--- config.mk ---
export PLATFORM = ihp-sg13g2
export DESIGN_NAME = uart_param_parity
export DESIGN_NICKNAME = d
export VERILOG_FILES = /design/src/rtl/uart_param_parity.sv
export SDC_FILE = /design/constraint.sdc
export NUM_CORES = 1
export LEC_CHECK = 0
export BUFFER_PORTS_ARGS = -buffer_cell sg13g2_buf_2
export CORE_UTILIZATION = 50
export CTS_CLUSTER_DIAMETER = 50
export DETAILED_ROUTE_END_ITERATION = 16
export PLACE_DENSITY = 0.8
export SETUP_SLACK_MARGIN = 0.02
export SKIP_LAST_GASP = 1
export SLEW_MARGIN = 20
export SYNTH_ARGS = -nofsm -noshare
export SYNTH_HDL_FRONTEND = slang
export SYNTH_SLANG_ARGS = --single-unit
--- constraint.sdc ---
create_clock -name clk -period 1.6 [get_ports clk]
set_input_delay 0.08 -clock clk [delete_from_list [all_inputs] [get_ports clk]]
set_output_delay 0.08 -clock clk [all_outputs]
set_load 0.02 [all_outputs]
--- src/rtl/uart_param_parity.sv ---
// rtl/uart_param_parity.sv - full-duplex UART with runtime parity select and error-flagged RX FIFO (option: UART_LOOPBACK_EN)

// Synchronous-write FIFO. Full and empty come from registered flags updated alongside the pointers.
module uart_pp_fifo #(
  parameter int W  = 10,
  parameter int AW = 2
) (
  input  logic         clk,
  input  logic         rst_n,
  input  logic         wr_i,
  input  logic         rd_i,
  input  logic [W-1:0] wdata_i,
  output logic [W-1:0] rdata_o,
  output logic         full_o,
  output logic         empty_o
);
  localparam int N = 1 << AW;

  logic [W-1:0]  mem_q [N];
  logic [AW-1:0] w_ptr_q, r_ptr_q;
  logic          full_q, empty_q;
  logic          wr_en, rd_en;

  // A write into a full FIFO is only accepted when a read frees the head slot in the same cycle
  assign wr_en   = wr_i & (~full_q | rd_i);
  assign rd_en   = rd_i & ~empty_q;
  assign rdata_o = mem_q[r_ptr_q];
  assign full_o  = full_q;
  assign empty_o = empty_q;

  // Storage array, cleared on reset so the head reads as zero while empty
  always_ff @(posedge clk or negedge rst_n) begin
    if (!rst_n) begin
      for (int i = 0; i < N; i++) mem_q[i] <= '0;
    end else if (wr_en) begin
      mem_q[w_ptr_q] <= wdata_i;
    end
  end

  // Pointer and flag update
  always_ff @(posedge clk or negedge rst_n) begin
    if (!rst_n) begin
      w_ptr_q <= '0;
      r_ptr_q <= '0;
      full_q  <= 1'b0;
      empty_q <= 1'b1;
    end else begin
      case ({wr_en, rd_en})
        2'b10: begin
          w_ptr_q <= w_ptr_q + AW'(1);
          empty_q <= 1'b0;
          full_q  <= ((w_ptr_q + AW'(1)) == r_ptr_q);
        end
        2'b01: begin
          r_ptr_q <= r_ptr_q + AW'(1);
          full_q  <= 1'b0;
          empty_q <= ((r_ptr_q + AW'(1)) == w_ptr_q);
        end
        2'b11: begin
          w_ptr_q <= w_ptr_q + AW'(1);
          r_ptr_q <= r_ptr_q + AW'(1);
        end
        default: ;
      endcase
    end
  end
endmodule

module uart_param_parity #(
  parameter int DBIT    = 8,
  parameter int SB_TICK = 16,
  parameter int DVSR    = 163,
  parameter int ADDR_W  = 2
) (
  input  logic            clk,
  input  logic            reset,
  input  logic [1:0]      par_mode,
  input  logic            rd_uart,
  input  logic            wr_uart,
  input  logic [DBIT-1:0] w_data,
  input  logic            rx,
`ifdef UART_LOOPBACK_EN
  input  logic            loopback,
`endif
  output logic            tx,
  output logic            tx_full,
  output logic            rx_empty,
  output logic [DBIT-1:0] r_data,
  output logic            par_err,
  output logic            frm_err,
  output logic            overrun
);
  localparam int CW = (DVSR > 1) ? $clog2(DVSR) : 1;

  typedef enum logic [2:0] {S_IDLE, S_START, S_DATA, S_PAR, S_STOP} state_t;

  logic [CW-1:0] tick_cnt_q;
  logic          tick;
  logic          rx_meta_q, rx_sync_q, rx_in;
  logic          tx_bit_q, tx_bit_d;

  // Free-running oversample tick generator
  assign tick = (tick_cnt_q == CW'(DVSR - 1));
  always_ff @(posedge clk or negedge reset) begin
    if (!reset)    tick_cnt_q <= '0;
    else if (tick) tick_cnt_q <= '0;
    else           tick_cnt_q <= tick_cnt_q + CW'(1);
  end

  // Two-flop synchroniser on the serial input; idles high so reset looks like line idle
  always_ff @(posedge clk or negedge reset) begin
    if (!reset) begin
      rx_meta_q <= 1'b1;
      rx_sync_q <= 1'b1;
    end else begin
      rx_meta_q <= rx;
      rx_sync_q <= rx_meta_q;
    end
  end

`ifdef UART_LOOPBACK_EN
  assign rx_in = loopback ? tx_bit_q : rx_sync_q;
  assign tx    = loopback ? 1'b1 : tx_bit_q;
`else
  assign rx_in = rx_sync_q;
  assign tx    = tx_bit_q;
`endif

  // ---------------- receiver ----------------
  state_t          rx_state_q, rx_state_d;
  logic [5:0]      rx_s_q, rx_s_d;
  logic [3:0]      rx_n_q, rx_n_d;
  logic [DBIT-1:0] rx_b_q, rx_b_d;
  logic [1:0]      rx_mode_q, rx_mode_d;
  logic            rx_perr_q, rx_perr_d;
  logic            rx_push, rx_fifo_full;
  logic [DBIT+1:0] rx_word, rx_head;

  // Receiver state register
  always_ff @(posedge clk or negedge reset) begin
    if (!reset) begin
      rx_state_q <= S_IDLE;
      rx_s_q     <= '0;
      rx_n_q     <= '0;
      rx_b_q     <= '0;
      rx_mode_q  <= '0;
      rx_perr_q  <= 1'b0;
    end else begin
      rx_state_q <= rx_state_d;
      rx_s_q     <= rx_s_d;
      rx_n_q     <= rx_n_d;
      rx_b_q     <= rx_b_d;
      rx_mode_q  <= rx_mode_d;
      rx_perr_q  <= rx_perr_d;
    end
  end

  // Receiver next state: mid-bit sampling, parity mode frozen at start detect
  always_comb begin
    rx_state_d = rx_state_q;
    rx_s_d     = rx_s_q;
    rx_n_d     = rx_n_q;
    rx_b_d     = rx_b_q;
    rx_mode_d  = rx_mode_q;
    rx_perr_d  = rx_perr_q;
    case (rx_state_q)
      S_IDLE:
        if (!rx_in) begin
          rx_state_d = S_START;
          rx_s_d     = '0;
          rx_mode_d  = par_mode;
          rx_perr_d  = 1'b0;
        end
      S_START:
        if (tick) begin
          if (rx_s_q == 6'd7) begin
            rx_s_d     = '0;
            rx_n_d     = '0;
            rx_state_d = rx_in ? S_IDLE : S_DATA;
          end else rx_s_d = rx_s_q + 6'd1;
        end
      S_DATA:
        if (tick) begin
          if (rx_s_q == 6'd15) begin
            rx_s_d = '0;
            rx_b_d = {rx_in, rx_b_q[DBIT-1:1]};
            if (rx_n_q == 4'(DBIT - 1)) rx_state_d = (^rx_mode_q) ? S_PAR : S_STOP;
            else                        rx_n_d     = rx_n_q + 4'd1;
          end else rx_s_d = rx_s_q + 6'd1;
        end
      S_PAR:
        if (tick) begin
          if (rx_s_q == 6'd15) begin
            rx_s_d     = '0;
            // mode 10 (odd) expects an odd total, so flip the even-parity result
            rx_perr_d  = (^rx_b_q) ^ rx_in ^ rx_mode_q[1];
            rx_state_d = S_STOP;
          end else rx_s_d = rx_s_q + 6'd1;
        end
      S_STOP:
        if (tick) begin
          if (rx_s_q == 6'(SB_TICK - 1)) rx_state_d = S_IDLE;
          else                           rx_s_d     = rx_s_q + 6'd1;
        end
      default: rx_state_d = S_IDLE;
    endcase
  end

  // Receiver outputs: push the finished word with its error flags on the last stop tick
  always_comb begin
    rx_push = (rx_state_q == S_STOP) && tick && (rx_s_q == 6'(SB_TICK - 1));
    rx_word = {~rx_in, rx_perr_q, rx_b_q};
  end

  uart_pp_fifo #(.W(DBIT + 2), .AW(ADDR_W)) u_rx_fifo (
    .clk(clk), .rst_n(reset), .wr_i(rx_push), .rd_i(rd_uart), .wdata_i(rx_word),
    .rdata_o(rx_head), .full_o(rx_fifo_full), .empty_o(rx_empty)
  );
  assign {frm_err, par_err, r_data} = rx_head;

  logic overrun_q;
  // Sticky overrun: set on a dropped word, cleared by any read of a non-empty FIFO
  always_ff @(posedge clk or negedge reset) begin
    if (!reset)                                  overrun_q <= 1'b0;
    else if (rd_uart && !rx_empty)               overrun_q <= 1'b0;
    else if (rx_push && rx_fifo_full && !rd_uart) overrun_q <= 1'b1;
  end
  assign overrun = overrun_q;

  // ---------------- transmitter ----------------
  state_t          tx_state_q, tx_state_d;
  logic [5:0]      tx_s_q, tx_s_d;
  logic [3:0]      tx_n_q, tx_n_d;
  logic [DBIT-1:0] tx_b_q, tx_b_d;
  logic            tx_pon_q, tx_pon_d, tx_pbit_q, tx_pbit_d;
  logic            tx_pop, tx_fifo_empty;
  logic [DBIT-1:0] tx_head;

  uart_pp_fifo #(.W(DBIT), .AW(ADDR_W)) u_tx_fifo (
    .clk(clk), .rst_n(reset), .wr_i(wr_uart), .rd_i(tx_pop), .wdata_i(w_data),
    .rdata_o(tx_head), .full_o(tx_full), .empty_o(tx_fifo_empty)
  );

  // Transmitter state register; the pin bit is registered so it never glitches
  always_ff @(posedge clk or negedge reset) begin
    if (!reset) begin
      tx_state_q <= S_IDLE;
      tx_s_q     <= '0;
      tx_n_q     <= '0;
      tx_b_q     <= '0;
      tx_pon_q   <= 1'b0;
      tx_pbit_q  <= 1'b0;
      tx_bit_q   <= 1'b1;
    end else begin
      tx_state_q <= tx_state_d;
      tx_s_q     <= tx_s_d;
      tx_n_q     <= tx_n_d;
      tx_b_q     <= tx_b_d;
      tx_pon_q   <= tx_pon_d;
      tx_pbit_q  <= tx_pbit_d;
      tx_bit_q   <= tx_bit_d;
    end
  end

  // Transmitter next state: parity bit is precomputed when the word is popped
  always_comb begin
    tx_state_d = tx_state_q;
    tx_s_d     = tx_s_q;
    tx_n_d     = tx_n_q;
    tx_b_d     = tx_b_q;
    tx_pon_d   = tx_pon_q;
    tx_pbit_d  = tx_pbit_q;
    case (tx_state_q)
      S_IDLE:
        if (!tx_fifo_empty) begin
          tx_state_d = S_START;
          tx_s_d     = '0;
          tx_b_d     = tx_head;
          tx_pon_d   = ^par_mode;
          tx_pbit_d  = (^tx_head) ^ par_mode[1];
        end
      S_START:
        if (tick) begin
          if (tx_s_q == 6'd15) begin
            tx_s_d     = '0;
            tx_n_d     = '0;
            tx_state_d = S_DATA;
          end else tx_s_d = tx_s_q + 6'd1;
        end
      S_DATA:
        if (tick) begin
          if (tx_s_q == 6'd15) begin
            tx_s_d = '0;
            tx_b_d = tx_b_q >> 1;
            if (tx_n_q == 4'(DBIT - 1)) tx_state_d = tx_pon_q ? S_PAR : S_STOP;
            else                        tx_n_d     = tx_n_q + 4'd1;
          end else tx_s_d = tx_s_q + 6'd1;
        end
      S_PAR:
        if (tick) begin
          if (tx_s_q == 6'd15) begin
            tx_s_d     = '0;
            tx_state_d = S_STOP;
          end else tx_s_d = tx_s_q + 6'd1;
        end
      S_STOP:
        if (tick) begin
          if (tx_s_q == 6'(SB_TICK - 1)) tx_state_d = S_IDLE;
          else                           tx_s_d     = tx_s_q + 6'd1;
        end
      default: tx_state_d = S_IDLE;
    endcase
  end

  // Transmitter outputs: FIFO pop in IDLE and the line level for the upcoming state
  always_comb begin
    tx_pop = (tx_state_q == S_IDLE) && !tx_fifo_empty;
    case (tx_state_d)
      S_START: tx_bit_d = 1'b0;
      S_DATA:  tx_bit_d = tx_b_d[0];
      S_PAR:   tx_bit_d = tx_pbit_d;
      default: tx_bit_d = 1'b1;
    endcase
  end
endmodule

# Word-level counts from Yosys, hierarchy flattened
# Cells that the tools add are included.
[word_totals] reg_bits=143 in_bits=15 out_inout_bits=14 elab_cells=239
[classes] n_addsub=9 order_cmp=6 eq_ne=49 mux=81 n_bitwise=18 n_reduce_logical=42
[op_table] cell="$mux W6" n=12
[op_table] cell="$mux W3" n=22
[op_table] cell="$mux W8" n=7
[op_table] cell="$bwmux W40" n=1
[op_table] cell="$mux W4" n=10
[op_table] cell="$ne A2 B2 Y1 const B" n=20
[op_table] cell="$bwmux W32" n=1
[op_table] cell="$mux W10" n=3
[op_table] cell="$pmux W3 S5" n=2
[op_table] cell="$pmux W6 S4" n=1
[op_table] cell="$bmux W10 S2" n=1
[op_table] cell="$demux W10 S2" n=1
[op_table] cell="$eq A3 B2 Y1 const B" n=6
[op_table] cell="$pmux W6 S3" n=1
[op_table] cell="$reduce_and A6 Y1" n=3
[op_table] cell="$bmux W8 S2" n=1
[op_table] cell="$demux W8 S2" n=1
[op_table] cell="$pmux W4 S2" n=2
[op_table] cell="$pmux W8 S2" n=1
[op_table] cell="$reduce_xor A8 Y1" n=2
[op_table] cell="$reduce_bool A2 Y1" n=7
[op_table] cell="$add A6 B1 Y6 const B" n=2
[op_table] cell="$eq A6 B4 Y1 const B" n=2
[op_table] cell="$ge A3 B3 Y1 const B" n=4
[op_table] cell="35 further kinds" n=92

# Logic depth before layout (Yosys ltp)
# Gate-level depths: netlist of the first run.
[depth] word_depth=9 ltp_mapped=9

# By module
# A second synthesis of the first run with hierarchy kept.
[unflattened] hier_cells=561 area_unflattened_um2=12408.2
[by_module_without_submodules] mod="uart_param_parity" n_inst=1 cells_per_inst=321 area_per_inst_um2=5557.1 seq_area_each_um2=2890.3
[by_module_without_submodules] mod="uart_pp_fifo (u_rx_fifo)" n_inst=1 cells_per_inst=130 area_per_inst_um2=3752.1 seq_area_each_um2=2253.5
[by_module_without_submodules] mod="uart_pp_fifo (u_tx_fifo)" n_inst=1 cells_per_inst=110 area_per_inst_um2=3099.0 seq_area_each_um2=1861.6

# Worst setup path before layout of the first run
# Ideal clock, no wire load.
[synth_timing] path_kind="reg2reg" startpoint="register tick_cnt_q[2]" endpoint="register u_rx_fifo.mem_q[29] (netlist name)" setup_time_ps=122 t_arrival_ps=1367 required_ps=1478 slack_ps=111 path_stages_with_launch=10 n_path_buf=3 period_less_slack_ps=1489 path_cell_list="dfrbpq_1 or4_1 buf_4 or3_1 buf_4 nor4_2 nand2_2 nor2_2 buf_8 mux2_1"
[synth_between] elab_chain_len=4
[synth_rtl] item="from (decl)" line_no="97" source="logic [CW-1:0] tick_cnt_q;"
[synth_rtl] item="from (signal assigned)" line_no="107" source="else tick_cnt_q <= tick_cnt_q + CW'(1);"
[synth_rtl] item="$eq A8 B8 Y1" line_no="103" source="assign tick = (tick_cnt_q == CW'(DVSR - 1));"
[synth_rtl] item="$logic_and A1 B1 Y1 (2 in a row)" line_no="211" source="rx_push = (rx_state_q == S_STOP) && tick && (rx_s_q == 6'(SB_TICK - 1));"
[synth_rtl] item="$and A1 B1 Y1" line_no="25" source="assign wr_en = wr_i & (~full_q | rd_i);"
[synth_rtl] item="to (signal, indexed assignment)" line_no="36" source="mem_q[w_ptr_q] <= wdata_i;"
[synth_rtl] item="to (decl)" line_no="19" source="logic [W-1:0] mem_q [N];"
# Every way passes these cells.
# A chain may end at the register's enable or synchronous reset.

# Worst setup path after layout of the first run
[layout_timing] startpoint="register tick_cnt_q[2]" endpoint="register rx_s_q[5]"
[layout_between] elab_chain_len=3 word_cells_on_any_way=5
[layout_rtl] item="$eq A8 B8 Y1 (*)" line_no="103"
[layout_rtl] item="$ne A2 B1 Y1 (no line) / $ne A2 B2 Y1 (equally long branches)"
[layout_rtl] item="$reduce_and A6 Y1 (no line) (*)"
[layout_rtl] item="to (signal assigned)" line_no="150" source="rx_s_q <= rx_s_d;"
[layout_rtl] item="to (decl)" line_no="131" source="logic [5:0] rx_s_q, rx_s_d;"
# Mark *: on every way between the ends. The rest lies on a longest branch, timed or not.

==> impl_results.md, run 1 <==
- 1st-iter DRT viols: 422
- Distinct cells, synth: 36
- Overflow left after global routing: 0
- Startpoint types: flop
- Share of cells above drive strength 1: 0.1493
- Reg2reg start: tick_cnt_q[2]$_DFF_PN0_
- Die width: 194.2 µm
- CP Data Required Time: 1.85 ns
- Max VDD drop: 8835 µV
- Gr usage total: 0.07847
- Root buffer cell: buf_8
- Wire per inst: 29.67 µm
- Tapcells inserted: 0
- Violated checks: fanout limit
- Setup TNS: 0 ns
- Syn Nets: 615
- Critical Path AT: 1.74 ns
- Num CTS Buffers: 49
- Most frequent cells in the layout: 143 x dfrbpq_1, 85 x mux2_1, 51 x buf_1
- Fmax: 671.7 MHz
- Initial Util: 0.5148
- Slew Viols, Final: 0
- Clk sink count: 143
- Status: finished with violations
- Relative slew slack: 0.8629
- Metal2 Wirelength: 11.91 mm
- Synthesis Warnings: 1
- Clock slew at reported path FFs: 0.03 ns
- Core area: 24620 µm²
- Most common cell after layout, fill and taps aside: dfrbpq_1
- Worst setup path end: rx_s_q[5]$_DFFE_PN0P_
- RR Endpoint: rx_s_q[5]$_DFFE_PN0P_
- DR WL Metal3: 8.838 mm
- Hold Vio Cnt, Final: 0
- Yosys reg bits: 143
- Worst-path fanout max: 3
- Pre-Repair DR Iteration Count: 4
- H-tree depth: 5
- Area contributors post-synth: dfrbpq_1 55%, mux2_1 12%, mux4_1 5.4%
- Crit path time final: 1.489 ns
- Die footprint: 37730 µm²
- # placed instances: 642
- Area share of the largest cell type after synthesis: 0.5526
- Drt drc: 0
- Num rows: 41
- Pwr dens: 870.0 nW/µm²
- Layout Nets: 732
- Area growth, synth to finish: 17.92%
- Worst skew pair latency: 0.37 ns
- Sequential fraction of the synthesis area: 0.5526
- Non-Filler Instances: 730
- Worst Max-Slew Pin Slew: 0.3437 ns
- Worst setup path start: tick_cnt_q[2]$_DFF_PN0_
- Pins over their fanout limit: 1
- First-pass GRT wire length: 34.20 mm
- Largest net degree at the start of global routing: 17
- RSZ-0062 raised after global routing: no
- Via count of the first global-routing pass: 5106
- Syn Inst Count: 600
- Mapped Area: 12680 µm²
- Clock Tree Buf Depth: 3
- Mean area per synthesized cell: 21.13 µm²
- Total number of vias: 4995
- Worst Hold Class: primary input to flop
- Detailed placement HPWL: 14.12 mm
- Static leakage: 732.0 nW
- Fill cells: 1126
- Vias per cell: 6.842
- Inserted Diodes: 0
- Layout Skew: 0.007512 ns
- Register-to-Register Path Depth: 8
- Max-cap violations: 0
- Final total power: 13.01 mW
- GP Congestion: 0.4641
- IO Pins: 29
- Setup violators final: 0
- Post-route antenna net violation count: 0
- WL final: 21.66 mm
- Area leader, netlist: dfrbpq_1
- CTS tree: built
- Internal reg-to-reg setup slack: 0.11 ns
- Initial antenna violation count: 0
- WL Metal4: 908 µm
- # port buffers: 28
- Die height: 194.2 µm
- WS Path Type: flop to flop
- Nature of the critical path endpoint: flop
- Crit share post-route: 0.9305
==> synthesized netlist by cell type (all sizes together) <==
cell type  count
dfrbpq       143
mux2          85
buf           45
nand2         43
o21ai         37
nor2          31
xnor2         29
a21oi         20
inv           19
mux4          18
nand3         18
nand2b        14
nor3          14
a22oi         11
and2          11
nor2b         11
xor2          10
nor4           8
a21o           7
or2            5
or4            5
a221oi         4
nand3b         3
or3            3
and3           2
and4           2
nand4          2
==> final cells by class <==
class	count	area [µm²]	share of cell area
inverter	19	105.2	0.007040
timing repair buffer	111	1071	0.07161
multi-input combinational	393	5182	0.3466
clock inverter	15	81.65	0.005462
clock buffer	49	1504	0.1006
sequential	143	7005	0.4686
==> per-stage QoR <==
step	setup WS (ns)	hold slack, ns	util	area, µm²
floorplan	0.1109	0.1308	-	12680
global placement	0.1021	0.1842	0.5279	13000
detailed placement	0.04187	0.1862	0.5279	13000
CTS	0.03571	0.1604	0.6027	14840
global route	0.01822	0.1606	0.6071	14950
finish	0.1111	0.1822	0.6071	14950
==> critical path: stages, from the launching register on <==
cell and delay (ns):
dfrbpq_1 0.19, or4_1 0.23, buf_1 0.10, nor4_1 0.14, a221oi_1 0.14, buf_1 0.12, nor3_1 0.16, xor2_1 0.17
and2_1 0.12
==> what timing repair did <==
item | CTS | global route
hold endpoints to repair | 43 | 0
setup endpoints to repair | 3 | 39
gates resized for setup | 1 | 7
pin swaps | 1 | 10
hold buffers | 14 | 0
setup buffers | 2 | 8
==> power by group <==
part | switching, mW | total (mW) | internal, mW
sequential | 0.409 | 6.25 | 5.84
combinational | 1.05 | 2.47 | 1.42
clock | 1.29 | 4.29 | 2.99
total | 2.76 | 13.0 | 10.2
==> routing by layer <==
layer / global-route usage / share of wire
Metal5: 0 / 0
Metal4: 0.002719 / 0.042
Metal3: 0.1160 / 0.41
Metal2: 0.2046 / 0.55
==> sequential cells by signal, summed over array words and instances, names as in the netlist, 3 cells and up <==
signal / count
rx_state_q: 3
u_rx_fifo.mem_q: 40
rx_n_q: 4
tick_cnt_q: 8
tx_s_q: 6
tx_b_q: 8
rx_s_q: 6
rx_b_q: 8
tx_n_q: 4
u_tx_fifo.mem_q: 32
tx_state_q: 3
==> cells by family after synthesis <==
| family | synth area share |
|---|---|
| flops | 0.5526 |
| mux | 0.1758 |
| buf+inv | 0.03950 |
| xor+xnor | 0.04466 |
| simple gates | 0.1252 |
| compound gates | 0.06223 |
==> worst min path at each step <==
stage,from,to,slack (ns),cells past startpoint
finish,rx,rx_meta_q$_DFF_PN1_,0.18,3
global route,rx,rx_meta_q$_DFF_PN1_,0.16,3
CTS,rx,rx_meta_q$_DFF_PN1_,0.16,3
detailed placement,rx_meta_q$_DFF_PN1_,rx_in$_DFF_PN1_,0.19,0
global placement,rx_meta_q$_DFF_PN1_,rx_in$_DFF_PN1_,0.18,0
floorplan,rx,rx_meta_q$_DFF_PN1_,0.13,1
Note: power is estimated with default switching activity, not from simulation.
==> run 2: changes to the inputs <==
- PLACE_DENSITY: 0.8 -> 0.68
==> run 2 against run 1 <==
- the run still ends with fanout limit unresolved
- sequential cell count stayed put
- setup slack got worse by 0.031 ns
- largest power group unchanged
- global-route usage shrank 0.57 points
- largest cell class unchanged
==> impl_results.md, run 2 (synthesis results as in run 1) <==
- Die footprint: 37730 µm²
- Total number of vias: 4692
- Root buffer cell: buf_8
- Die height: 194.2 µm
- Die width: 194.2 µm
- WL final: 19.67 mm
- Worst Max-Slew Pin Slew: 0.2921 ns
- Slew Viols, Final: 0
- Max VDD drop: 10950 µV
- Clock Tree Buf Depth: 3
- Most common cell after layout, fill and taps aside: dfrbpq_1
- Register-to-Register Path Depth: 9
- Inserted Diodes: 0
- Max reg flops: 40
- Hold Vio Cnt, Final: 0
- Worst setup path end: rx_state_q[1]$_DFFE_PN0P_
- IO Pins: 29
- Most frequent cells in the layout: 139 x dfrbpq_1, 85 x mux2_1, 61 x buf_1
- # port buffers: 28
- Critical-path cell list: or4_1 -> or3_1 -> buf_2 -> buf_8 -> buf_2 -> o21ai_1 -> a21oi_2 -> or4_1 -> a21o_1
- Pins over their fanout limit: 1
- Sequential share of power: 0.482
- Area growth, synth to finish: 18.31%
- Share of cells above drive strength 1: 0.1533
- 1st-iter DRT viols: 255
- GP Congestion: 0.4606
- WS Path Type: flop to flop
- Num CTS Buffers: 49
- Vias per cell: 6.366
- Gr usage total: 0.07280
- Num rows: 41
- # placed instances: 647
- Tapcells inserted: 0
- Internal: 10.24 mW
- Nature of the critical path endpoint: flop
- RSZ-0062 raised after global routing: no
- Sw frac: 0.2068
- Setup WS pre-CTS: -0.01299 ns
- Layout Skew: 0.006964 ns
- Static leakage: 723.8 nW
- Startpoint types: flop
- Largest net degree at the start of global routing: 17
- Largest regs: u_rx_fifo.mem_q: 40 flops, u_tx_fifo.mem_q: 32 flops
- Fmax: 658.1 MHz
- Pwr dens: 860.6 nW/µm²
- Worst setup path start: tick_cnt_q[3]$_DFF_PN0_
- Clock share of power: 0.330
- Top reg by flops: u_rx_fifo.mem_q
- H-tree depth: 5
- Clock slew at reported path FFs: 0.03 ns
- Wire per inst: 26.68 µm
- Final worst setup slack: 0.08054 ns
- Status: finished with violations
- Fill cells: 1156
- Final total power: 12.91 mW
- CP max-delay cell: or4_1
- Layout Nets: 739
- Post-route antenna net violation count: 0
- Violated checks: fanout limit
- Relative slew slack: 0.8835
- Slowest cell delay on critical path: 0.22 ns
- Setup violators final: 0
- Initial Util: 0.5148
- CP Buf/Inv Count: 3
- Multi-input combinational cell area: 5186 µm²
- Initial antenna violation count: 0
- Detailed placement HPWL: 13.78 mm
- Seq. cell area: 7013 µm²
- Reg2reg start: tick_cnt_q[3]$_DFF_PN0_
- Combinational share of power: 0.188
- Net Sw Power: 2.669 mW
- Drt drc: 0
- Crit share post-route: 0.9497
- First-pass GRT wire length: 31.95 mm
- Via count of the first global-routing pass: 4940
- Clk sink count: 143
- CTS tree: built
- Critical Path AT: 1.77 ns
- Max-cap violations: 0
- Cell family with most CP delay: simple AND/OR/NAND/NOR gates
- RR Endpoint: rx_state_q[1]$_DFFE_PN0P_
- Pre-Repair DR Iteration Count: 5
- Internal reg-to-reg setup slack: 0.08 ns
- Non-Filler Instances: 737
- Cell depth of the worst setup path: 9
- Worst Hold Class: primary input to asynchronous set/reset pin
- Core area: 24620 µm²
- Worst-path fanout max: 7
- Overflow left after global routing: 0
- CP Data Required Time: 1.85 ns
- Crit path time final: 1.519 ns
- Worst skew pair latency: 0.37 ns
[run 2: cell count changes in the layout (fill, tap and decap cells not counted), sizes merged]
| cell | change |
|---|---|
| dlygate4sd3 | -1 |
| buf | +8 |
[run 2: area by class of cell]
| type | count | share of cell area |
|---|---|---|
| clock buffers | 49 | 0.1003 |
| clock inverters | 15 | 0.005444 |
| flip-flops and latches | 143 | 0.4676 |
| multi-input cells | 393 | 0.3458 |
| repair buffers | 118 | 0.07392 |
| inverters | 19 | 0.007017 |
[run 2: stage by stage]
step	utilization	setup TNS [ns]	instance area, µm²	hold WS [ns]
after floorplan	-	0	12680	0.1308
after global placement	0.5301	0	13050	0.1857
after detailed placement	0.5301	-0.01299	13050	0.1850
after CTS	0.6032	0	14850	0.08444
after global routing	0.6091	0	15000	0.08782
final	0.6091	0	15000	0.08824
[run 2: metal layers]
metal,vias to the layer above,GRT usage,wire length (µm)
Metal5,-,0,15
Metal3,78,0.1133,8280
Metal1,2501,-,-
Metal4,2,0,489
Metal2,2111,0.1852,10880
[run 2: timing repair]
action,CTS,global route
gates resized for setup,1,12
pin swaps,2,11
setup buffers,0,13
endpoints found under the hold margin,42,0
gates cloned,0,0
hold buffers,13,0
setup endpoints to repair,5,41
[run 2: worst min path at each step]
| stage | from | to |
|---|---|---|
| floorplan | rx | rx_meta_q$_DFF_PN1_ |
| global placement | rx_meta_q$_DFF_PN1_ | rx_in$_DFF_PN1_ |
| detailed placement | rx_meta_q$_DFF_PN1_ | rx_in$_DFF_PN1_ |
| CTS | reset | u_tx_fifo.mem_q[27]$_DFFE_PN0P_ |
| global route | reset | u_tx_fifo.mem_q[8]$_DFFE_PN0P_ |
| finish | reset | rx_b_q[1]$_DFFE_PN0P_ |
[run 2: power by group through the flow]
stage,Combinational (mW),Clock [mW],Sequential [mW]
2_1_floorplan,2.05,0,6.06
3_3_place_gp,2.31,0,6.23
3_5_place_dp,2.37,0,6.26
4_1_cts,2.40,4.32,6.22
5_1_grt,2.64,4.50,6.29
6_report,2.43,4.26,6.22
